===== src/rtl/baccarat_pkg.sv =====
// Shared baccarat constants, FSM state encoding and card point helper.
package baccarat_pkg;

  localparam int unsigned SCORE_W = 4;
  localparam int unsigned CARD_W  = 4;

  // A hand total of NATURAL_MIN or more (up to MAX_POINT) ends the deal at once
  localparam logic [SCORE_W-1:0] NATURAL_MIN = SCORE_W'(8);
  localparam logic [SCORE_W-1:0] MAX_POINT   = SCORE_W'(9);
  // Player draws a third card on a total at or below DRAW_MAX
  localparam logic [SCORE_W-1:0] DRAW_MAX    = SCORE_W'(5);

  typedef enum logic [3:0] {
    DEAL_P1    = 4'd0,
    DEAL_D1    = 4'd1,
    DEAL_P2    = 4'd2,
    DEAL_D2    = 4'd3,
    CHECK      = 4'd4,
    DEAL_P3    = 4'd5,
    BANKER_CHK = 4'd6,
    DEAL_D3    = 4'd7,
    RESULT     = 4'd8,
    DONE       = 4'd9
  } state_t;

  // Point value of a raw card: A..9 count face value, 10/J/Q/K and no-card count 0
  function automatic logic [SCORE_W-1:0] card_value(input logic [CARD_W-1:0] card);
    if ((card >= CARD_W'(1)) && (card <= CARD_W'(9))) begin
      return SCORE_W'(card);
    end
    return SCORE_W'(0);
  endfunction

endpackage


===== src/rtl/banker_rule.sv =====
// Banker third-card draw table, purely combinational.
module banker_rule
  import baccarat_pkg::*;
(
  input  logic [3:0] dscore,
  input  logic [3:0] p3v,
  output logic       dealer_draw
);

  // Draw decision from banker total and the player's third-card point value
  always_comb begin
    dealer_draw = 1'b0;
    case (dscore)
      4'd0, 4'd1, 4'd2: dealer_draw = 1'b1;
      4'd3:             dealer_draw = (p3v != 4'd8);
      4'd4:             dealer_draw = (p3v >= 4'd2) && (p3v <= 4'd7);
      4'd5:             dealer_draw = (p3v >= 4'd4) && (p3v <= 4'd7);
      4'd6:             dealer_draw = (p3v >= 4'd6) && (p3v <= 4'd7);
      default:          dealer_draw = 1'b0;
    endcase
  end

endmodule


===== src/rtl/deal_fsm.sv =====
// Sequences one baccarat hand: card load strobes, third-card rules, win lights.
module deal_fsm
  import baccarat_pkg::*;
(
  input  logic       slow_clock,
  input  logic       resetb,
  input  logic [3:0] pscore,
  input  logic [3:0] dscore,
  input  logic [3:0] pcard3,
  output logic       load_pcard1,
  output logic       load_pcard2,
  output logic       load_pcard3,
  output logic       load_dcard1,
  output logic       load_dcard2,
  output logic       load_dcard3,
  output logic       player_win_light,
  output logic       dealer_win_light
);

  state_t     state;
  state_t     next_state;
  logic [3:0] p3v;
  logic       dealer_draw;
  logic       p_natural;
  logic       d_natural;

  assign p3v       = card_value(pcard3);
  assign p_natural = (pscore >= NATURAL_MIN) && (pscore <= MAX_POINT);
  assign d_natural = (dscore >= NATURAL_MIN) && (dscore <= MAX_POINT);

  banker_rule u_banker_rule (
    .dscore      (dscore),
    .p3v         (p3v),
    .dealer_draw (dealer_draw)
  );

  // State register; lights latch on the edge leaving RESULT and hold until reset
  always_ff @(posedge slow_clock or negedge resetb) begin
    if (!resetb) begin
      state            <= DEAL_P1;
      player_win_light <= 1'b0;
      dealer_win_light <= 1'b0;
    end else begin
      state <= next_state;
      if (state == RESULT) begin
        player_win_light <= (pscore >= dscore);
        dealer_win_light <= (dscore >= pscore);
      end
    end
  end

  // Next-state selection and one-hot Moore load strobes
  always_comb begin
    next_state  = state;
    load_pcard1 = 1'b0;
    load_pcard2 = 1'b0;
    load_pcard3 = 1'b0;
    load_dcard1 = 1'b0;
    load_dcard2 = 1'b0;
    load_dcard3 = 1'b0;
    case (state)
      DEAL_P1: begin
        load_pcard1 = 1'b1;
        next_state  = DEAL_D1;
      end
      DEAL_D1: begin
        load_dcard1 = 1'b1;
        next_state  = DEAL_P2;
      end
      DEAL_P2: begin
        load_pcard2 = 1'b1;
        next_state  = DEAL_D2;
      end
      DEAL_D2: begin
        load_dcard2 = 1'b1;
        next_state  = CHECK;
      end
      CHECK: begin
        if (p_natural || d_natural) begin
          next_state = RESULT;
        end else if (pscore <= DRAW_MAX) begin
          next_state = DEAL_P3;
        end else if (dscore <= DRAW_MAX) begin
          next_state = DEAL_D3;
        end else begin
          next_state = RESULT;
        end
      end
      DEAL_P3: begin
        load_pcard3 = 1'b1;
        next_state  = BANKER_CHK;
      end
      BANKER_CHK: begin
        next_state = dealer_draw ? DEAL_D3 : RESULT;
      end
      DEAL_D3: begin
        load_dcard3 = 1'b1;
        next_state  = RESULT;
      end
      RESULT: begin
        next_state = DONE;
      end
      DONE: begin
        next_state = DONE;
      end
      default: begin
        next_state = DEAL_P1;
      end
    endcase
  end

endmodule

===== config.mk =====
export PLATFORM = ihp-sg13g2
export DESIGN_NAME = deal_fsm
export DESIGN_NICKNAME = d
export VERILOG_FILES = /design/src/rtl/baccarat_pkg.sv /design/src/rtl/banker_rule.sv /design/src/rtl/deal_fsm.sv
export SDC_FILE = /design/constraint.sdc
export NUM_CORES = 1
export LEC_CHECK = 0
export BUFFER_PORTS_ARGS = -buffer_cell sg13g2_buf_2
export CAP_MARGIN = 10
export CORE_AREA = 18 18 81 84
export DETAILED_ROUTE_END_ITERATION = 12
export DIE_AREA = 0 0 99 102
export SLEW_MARGIN = 0
export SYNTH_ARGS = -nofsm -noshare
export SYNTH_HDL_FRONTEND = slang
export SYNTH_HIERARCHICAL = 1
export SYNTH_SLANG_ARGS = --single-unit

===== constraint.sdc =====
create_clock -name slow_clock -period 1 [get_ports slow_clock]
set_input_delay 0.1 -clock slow_clock [delete_from_list [all_inputs] [get_ports slow_clock]]
set_output_delay 0.1 -clock slow_clock [all_outputs]
set_load 0.01 [all_outputs]

==> results of run 1 <==
power by group through the flow:
stage	logic [W]	clock network (W)	registers (W)
final	0.000711	0.000108	0.000562
after detailed placement	0.000672	0	0.000566
after CTS	0.000684	0.000110	0.000562
after floorplan	0.000457	0	0.000552
after global routing	0.000795	0.000125	0.000574
after global placement	0.000651	0	0.000562
state kept, by name, summed over array words and instances (netlist names):
register,count
state,4
dealer_win_light,1
player_win_light,1
worst max path at each step:
stage	startpoint	to	slack, ns	depth (start not counted)
global route	pcard3[2]	state[2]	-0.08	8
floorplan	pcard3[2]	state[3]	-0.02	7
global placement	pcard3[2]	state[3]	-0.16	8
detailed placement	pcard3[2]	state[3]	-0.19	8
finish	pcard3[2]	state[3]	-0.002	9
CTS	pcard3[2]	state[3]	-0.0004	8
synth_stat cells:
master / instances
inv_1: 9
nor2b_1: 9
nand2_1: 7
nand2b_1: 7
nor2_1: 7
a21oi_1: 6
dfrbpq_1: 6
nor3_1: 6
o21ai_1: 5
a21o_1: 4
a221oi_1: 4
or4_1: 4
nor4_1: 3
a22oi_1: 2
and2_1: 2
buf_1: 2
inv_2: 2
mux2_1: 2
nand3_1: 2
nand3b_1: 2
nor2b_2: 2
or2_1: 2
and4_1: 1
buf_8: 1
xor2_1: 1
layout make-up:
type	count	area [um2]
Multi-Input combinational cell	78	838
Fill cell	282	2430
Clock buffer	3	27.2
Timing Repair Buffer	35	352
Inverter	11	65.3
Sequential cell	6	294
per-stage QoR:
step | hold WS [ns] | utilization | TNS, ns
after floorplan | 0.197 | - | -0.0235
after global placement | 0.327 | 0.361 | -0.512
after detailed placement | 0.330 | 0.361 | -0.605
after CTS | 0.183 | 0.381 | -0.000411
after global routing | 0.182 | 0.393 | -0.248
final | 0.183 | 0.393 | -0.00156
cell families after synthesis:
group / Yosys count / share of synthesized area
mux: 2 / 0.0305
compound gates: 21 / 0.194
buf+inv: 14 / 0.0855
xor+xnor: 1 / 0.0122
flops: 6 / 0.247
simple gates: 54 / 0.431
repair_timing:
item                       in CTS  in global routing
setup endpoints to repair       2                  6
setup buffers                   1                  2
gates resized for setup         4                  8
pin swaps                       4                  8
critical path, stage by stage:
cell and delay (ns):
buf_16 0.05, nor2b_2 0.11, nor2b_1 0.11, o21ai_1 0.08, a221oi_1 0.18, buf_2 0.13, a21oi_1 0.06, a21o_1 0.11
a21o_1 0.10
layer usage:
metal,wire length [um],track usage
Metal4,67,0
Metal3,1140,0.0543
Metal5,0,0
Metal2,1590,0.106
==> impl_metrics.yaml, run 1 <==
run_status:
  outcome: "finished with violations"
  failed_checks: "setup timing"
yosys:
  synth_top_cell_by_area: "dfrbpq_1"
  yosys_warnings: 4
  syn-mean-instance-area_um2: 12.1
  synth_fp_nets: 112
  synthTopCellsByArea: "dfrbpq_1 (25%), nor2b_1 (6.9%), nand2b_1 (5.3%)"
  ys_ff_latch: 6
  seq_area_frac_synth: 0.247
  netlist_area_um2: 1190
  synth_cells: 98
  netlist.area_leader.share: 0.247
  synth_cell_types: 25
sta:
  fin_skew_ns: 0.00180
  final.setup.worst_slack_ns: -0.00156
  setup_viol: 1
  slew_headroom: 0.934
  drv_fanout: 0
  drv_slew: 0
  fmax_mhz: 998
  min_period_over_period: 1.00
  final_hold_viol_count: 0
  layout_min_cycle_time_ns: 1.00
  tightest_slew_ns: 0.166
floorplan:
  die_area_um2: 10100
  start_util: 0.296
  ioPinCount: 22
  coreArea_um2: 4010
  placementRows: 17
  n_tap_cell: 0
  die_x_um: 99
  die_y_um: 102
pwr:
  switching_share: 0.358
  power.internal_w: 0.000887
  vdd_ir_drop_max_v: 0.00868
  p_leak_nw: 156
  p_seq_frac: 0.407
  power.share.clock: 0.078
  pwr-share-comb: 0.515
  switching_power_w: 0.000495
  finalPower_w: 0.00138
  powerDensity_nw_per_um2: 876
route:
  via_per_inst: 5.96
  drtPass1Iterations: 4
  totalWireLength_um: 2800
  wl_per_cell_um: 21.0
  drc: 0
  ant_nets: 0
  dr_total_vias: 793
  drt_iter0_markers: 60
global_route:
  antenna_found_initial: 0
  grt_pass1_vias: 799
  globalRouteTotalUtil: 0.0388
  overflow: 0
  grt_max_degree: 9
  grt_pass1_wl_um: 4560
clocking:
  cts_tree: "done"
  cts_root_buffer: "buf_2"
  clock_latency_ns: 0.14
  cts.path.max_buffers: 2
  cts_hold_buf: 0
  path_clk_slew_ns: 0.04
  htreeDepth: 1
  cts_buffers: 3
  cts.sink_count: 6
setup_path:
  r2r_start: "state[2]"
  cp_max_fo: 4
  arrival_ns: 1.03
  r2r_end: "state[2]"
  cp-end-kind: "flip-flop"
  r2r_cells: 4
  reg2reg_slack_ns: 0.06
  critPathLaunchType: "primary input"
  crit_required_ns: 1.03
  critical_path_class: "primary input to flip-flop"
placement:
  port_buffers: 21
  preCtsSetupSlack_ns: -0.193
  dpl_cell_area_um2: 1450
  post-dp-hpwl_um: 2210
  dp_cells: 129
  gp_congestion: 0.525
finish:
  layout_commonest_cell: "buf_2"
  drive_gt1_frac: 0.293
  stdcell_area_um2: 1580
  fin_nets: 149
  n_antenna_cell: 0
  instances_no_fill: 133
  final_cell_mix: "buf_2 (23), buf_1 (12), inv_1 (8)"
  syn_to_final_growth_pct: 32.7
run:
  drv_cap: 0
worst_hold_path:
  holdCritPathClass: "primary input to async pin"
No activity file was read; power rests on OpenSTA's default activity.
==> run 2: changes to the inputs <==
--- a/config.mk
+++ b/config.mk
@@ -13,5 +13,4 @@
 export SLEW_MARGIN = 0
 export SYNTH_ARGS = -nofsm -noshare
 export SYNTH_HDL_FRONTEND = slang
-export SYNTH_HIERARCHICAL = 1
 export SYNTH_SLANG_ARGS = --single-unit
==> run 2 against run 1 <==
  * The flow now finishes without violations
  * First-iteration DRC count shrank 38%
  * Clock skew grew 0.0013 ns
  * Via count shrank 22%
  * Sequential power shrank 3.7%
  * Synthesized cell count shrank 18%
  * Die area is the same
  * Largest power group unchanged
  * Highest routed layer unchanged
==> impl_metrics.yaml, run 2 <==
run_status:
  outcome: "completed"
sta:
  setup_viol: 0
  drv_fanout: 0
  fmax_mhz: 1100
  drv_slew: 0
  tightest_slew_ns: 0.231
  layout_min_cycle_time_ns: 0.910
  fin_skew_ns: 0.00305
  rsz0062_at_grt: "yes"
  slew_headroom: 0.908
  holdWs_ns: 0.184
  final_hold_viol_count: 0
  finalSetupTns_ns: 0
  min_period_over_period: 0.910
setup_path:
  critical_path_class: "flip-flop to output port"
  cp_max_fo: 7
  crit_required_ns: 0.90
  cp-end-kind: "output port"
  r2r_end: "dealer_win_light"
  r2r_start: "state[2]"
  r2r_cells: 6
  reg2reg_slack_ns: 0.10
  critPathLaunchType: "flip-flop"
  arrival_ns: 0.81
run:
  drv_cap: 0
finish:
  top_regs: "state x4, dealer_win_light x1, player_win_light x1"
  largest_reg_flops: 4
  n_antenna_cell: 0
  final_cell_mix: "buf_2 (26), nor2_1 (9), nor3_1 (8)"
  filler_cell_count: 279
  layout_commonest_cell: "buf_2"
  syn_to_final_growth_pct: 25.3
  top_register: "state"
  multi_input_area_um2: 621
  fin_nets: 126
  drive_gt1_frac: 0.309
  stdcell_area_um2: 1280
  regArea_um2: 298
clocking:
  path_clk_slew_ns: 0.04
  htreeDepth: 1
  cts.sink_count: 6
  cts_root_buffer: "buf_2"
  cts_tree: "done"
  clock_latency_ns: 0.14
  cts_hold_buf: 0
  cts.path.max_buffers: 2
  cts_buffers: 3
route:
  dr_total_vias: 618
  wl_metal4_um: 30
  metal3_length_um: 906
  totalWireLength_um: 2300
  drt_iter0_markers: 37
  ant_nets: 0
  wl_metal2_um: 1360
  via_per_inst: 5.62
  drc: 0
  drtPass1Iterations: 4
  wl_per_cell_um: 20.9
placement:
  port_buffers: 21
  dpl_cell_area_um2: 1220
  gp_congestion: 0.509
yosys:
  synth_cell_types: 28
  yosysMostFrequentCell: "nor2_1"
  netlist.area_leader.share: 0.288
  seq_area_frac_synth: 0.288
  syn-mean-instance-area_um2: 12.7
  synth_fp_nets: 94
  synth_cells: 80
  ys_ff_latch: 6
  synth_commonest_cells: "nor2_1 (9), nor3_1 (8), a21oi_1 (7), dfrbpq_1 (6), inv_1 (6)"
  synth_top_cell_by_area: "dfrbpq_1"
  netlist_area_um2: 1020
  yosys_warnings: 1
  synthTopCellsByArea: "dfrbpq_1 (29%), a221oi_1 (7.1%), nor3_1 (7.1%)"
  synth_top_flop_cell: "dfrbpq_1"
worst_hold_path:
  holdCritPathClass: "primary input to async pin"
floorplan:
  die_x_um: 99
  n_tap_cell: 0
  coreArea_um2: 4010
  ioPinCount: 22
  die_area_um2: 10100
  placementRows: 17
  die_y_um: 102
  start_util: 0.254
pwr:
  power.share.clock: 0.084
  p_seq_frac: 0.431
  pwr-share-comb: 0.485
  powerDensity_nw_per_um2: 984
  finalPower_w: 0.00126
  vdd_ir_drop_max_v: 0.00519
  switching_share: 0.344
  p_leak_nw: 175
  switching_power_w: 0.000432
  power.internal_w: 0.000825
global_route:
  antenna_found_initial: 0
  grt_max_degree: 9
  grt_pass1_wl_um: 3810
  globalRouteTotalUtil: 0.0340
  overflow: 0
  grt_pass1_vias: 652
[run 2: layout make-up]
class	count	share of cell area
Clock buffer	3	0.0213
Inverter	9	0.0511
Multi-Input combinational cell	62	0.486
Sequential cell	6	0.233
Timing Repair Buffer	30	0.209
[run 2: what timing repair did]
action	4_1_cts	5_1_grt
resized for setup	0	6
setup buffers	0	2
endpoints found under the setup margin	0	5
endpoints found under the hold margin	0	0
[run 2: per-layer routing]
layer	track usage	share of wire
Metal2	0.0954	0.59
Metal3	0.0457	0.39
Metal4	0	0.013
Metal5	0	0
[run 2: power by group through the flow]
stage / Clock (W) / Combinational (W) / Sequential, W
global placement: 0 / 0.000568 / 0.000536
global route: 0.000119 / 0.000682 / 0.000554
finish: 0.000106 / 0.000610 / 0.000541
detailed placement: 0 / 0.000586 / 0.000539
floorplan: 0 / 0.000415 / 0.000527
CTS: 0.000110 / 0.000588 / 0.000536
[run 2: worst max-delay path: stages, from the launching register on]
cell	delay [ns]
dfrbpq_2	0.19
buf_1	0.17
nand2b_2	0.11
nor2_1	0.10
buf_2	0.11
[run 2: worst max path at each step]
stage,from,end,slack (ns),depth (start not counted)
3_3_place_gp,pcard3[1],state[2],0.07,7
3_5_place_dp,pcard3[1],state[2],0.03,7
2_1_floorplan,state[2],player_win_light,0.07,5
5_1_grt,state[2],player_win_light,-0.01,5
4_1_cts,state[1],load_dcard3,0.02,4
6_report,state[2],load_dcard3,0.09,4
[run 2: logic make-up (layout without fill, tap and decap cells)]
kind of cell | after synthesis | in the layout | share of synthesized area
compound gates | 18 | 18 | 0.189
xor+xnor | 3 | 3 | 0.0427
buf+inv | 12 | 42 | 0.109
flops | 6 | 6 | 0.288
simple gates | 41 | 41 | 0.372
[run 2: stage by stage]
step                      utilization  setup slack, ns  std cells
after global routing            0.319          -0.0149        110
after floorplan                     -           0.0717         80
after global placement          0.304           0.0740        105
final                           0.319           0.0905        110
after CTS                       0.310           0.0180        108
after detailed placement        0.304           0.0309        105
==> run 3: changes to the inputs <==
--- a/config.mk
+++ b/config.mk
@@ -5,6 +5,7 @@
 export SDC_FILE = /design/constraint.sdc
 export NUM_CORES = 1
 export LEC_CHECK = 0
+export ABC_AREA = 1
 export BUFFER_PORTS_ARGS = -buffer_cell sg13g2_buf_2
 export CAP_MARGIN = 10
 export CORE_AREA = 18 18 81 84
==> run 3 against run 2 <==
  * Clock-buffer cell count stayed put
  * Area after synthesis shrank 6.8%
  * Register-to-register slack improved by 0.04 ns
  * Maximum frequency rose by 1.8%
==> impl_metrics.yaml, run 3 <==
global_route:
  overflow: 0
  globalRouteTotalUtil: 0.0311
  grt_max_degree: 9
  grt_pass1_vias: 606
  antenna_found_initial: 0
  grt_pass1_wl_um: 3370
route:
  wl_metal4_um: 51
  drc: 0
  via_per_inst: 5.52
  wl_metal2_um: 1150
  wl_per_cell_um: 18.6
  metal3_length_um: 843
  totalWireLength_um: 2050
  drtPass1Iterations: 4
  drt_iter0_markers: 30
  dr_total_vias: 607
  ant_nets: 0
placement:
  preCtsSetupSlack_ns: 0.188
  post-dp-hpwl_um: 1810
  dpl_cell_area_um2: 1140
  gp_congestion: 0.529
  port_buffers: 21
worst_hold_path:
  holdCritPathClass: "primary input to async pin"
finish:
  n_antenna_cell: 0
  top_register: "state"
  regArea_um2: 294
  stdcell_area_um2: 1180
  top_regs: "state x4, dealer_win_light x1, player_win_light x1"
  syn_to_final_growth_pct: 23.7
  drive_gt1_frac: 0.282
  layout_commonest_cell: "buf_2"
  multi_input_area_um2: 586
  largest_reg_flops: 4
  filler_cell_count: 300
  fin_nets: 126
  final_cell_mix: "buf_2 (24), nand2_1 (21), inv_1 (11)"
clocking:
  cts_hold_buf: 0
  cts_buffers: 3
  cts_resized: 0
  cts_root_buffer: "buf_2"
  htreeDepth: 1
  cts_tree: "done"
  cts.path.max_buffers: 2
  clock_latency_ns: 0.14
  cts.sink_count: 6
  path_clk_slew_ns: 0.04
  postCtsSetupBuffers: 0
floorplan:
  die_area_um2: 10100
  die_x_um: 99
  coreArea_um2: 4010
  placementRows: 17
  n_tap_cell: 0
  ioPinCount: 22
  die_y_um: 102
  start_util: 0.237
setup_path:
  cp-end-kind: "output port"
  cp_max_fo: 6
  arrival_ns: 0.79
  critical_path_class: "flip-flop to output port"
  critPathLaunchType: "flip-flop"
  crit_required_ns: 0.90
sta:
  slew_headroom: 0.937
  min_period_over_period: 0.893
  fmax_mhz: 1120
  fin_skew_ns: 0.000906
  final_hold_viol_count: 0
  final.setup.worst_slack_ns: 0.107
  tightest_slew_ns: 0.159
  setup_viol: 0
  finalSetupTns_ns: 0
  drv_slew: 0
  drv_fanout: 0
  rsz0062_at_grt: "no"
  layout_min_cycle_time_ns: 0.893
yosys:
  netlist_area_um2: 951
  synthTopCellsByArea: "dfrbpq_1 (31%), nand2_1 (16%), a21oi_1 (7.6%)"
  yosys_warnings: 1
  synth_commonest_cells: "nand2_1 (21), inv_1 (11), nor2_1 (9), a21oi_1 (8), nor3_1 (8)"
  syn-mean-instance-area_um2: 11.1
  synth_top_cell_by_area: "dfrbpq_1"
  ys_ff_latch: 6
  netlist.area_leader.share: 0.309
  seq_area_frac_synth: 0.309
  synth_top_flop_cell: "dfrbpq_1"
  yosysMostFrequentCell: "nand2_1"
  synth_cells: 86
  synth_cell_types: 17
  synth_fp_nets: 100
run:
  drv_cap: 0
pwr:
  vdd_ir_drop_max_v: 0.00390
  powerDensity_nw_per_um2: 916
  p_leak_nw: 177
run_status:
  outcome: "completed"
[run 3: logic make-up (layout without fill, tap and decap cells)]
| logic type | count (synthesis) | after routing | synth area share |
|---|---|---|---|
| buffers and inverters | 13 | 37 | 0.0821 |
| XOR/XNOR | 1 | 1 | 0.0153 |
| AND/OR/NAND/NOR | 57 | 57 | 0.508 |
| flip-flops | 6 | 6 | 0.309 |
| AO/OA/AOI/OAI | 9 | 9 | 0.0859 |
[run 3: final cells by class]
class / instances / area share
Multi-Input combinational cell: 67 / 0.498
Timing Repair Buffer: 21 / 0.162
Clock buffer: 3 / 0.0231
Inverter: 13 / 0.0664
Sequential cell: 6 / 0.250
[run 3: through the flow]
step	hold WS [ns]	util	instances	power, W
3_3_place_gp	0.289	0.285	107	0.000963
6_report	0.183	0.293	110	0.00108
4_1_cts	0.183	0.291	110	0.00108
5_1_grt	0.181	0.293	110	0.00116
3_5_place_dp	0.287	0.285	107	0.000966
2_1_floorplan	0.197	-	86	0.000789
[run 3: path summary, 6_finish.rpt]
check	start	end	slack, ns	depth (start not counted)
worst max-delay path	state[0]	load_pcard3	0.11	3
worst min-delay path	resetb	state[3]	0.18	1
worst max register to register	state[1]	state[2]	0.14	4
worst min register to register	player_win_light	player_win_light	0.30	2
max in group asynchronous	resetb	state[2]	0.80	1
min in group slow_clock	pcard3[3]	state[3]	0.22	5
[run 3: worst max-delay path, stage by stage, from the launching register on]
cell and delay, ns:
dfrbpq_1 0.24, inv_1 0.13, nor3_1 0.15, buf_2 0.12
[run 3: power breakdown]
part | internal, W | switching [W]
Combinational | 0.000188 | 0.000234
Sequential | 0.000471 | 0.0000721
Clock | 0.0000588 | 0.0000522
Total | 0.000719 | 0.000358
[run 3: per-layer routing]
layer / GRT usage / vias up / share of wire
Metal1: - / 331 / -
Metal2: 0.0842 / 264 / 0.56
Metal3: 0.0442 / 12 / 0.41
Metal4: 0 / 0 / 0.025
Metal5: 0 / - / 0
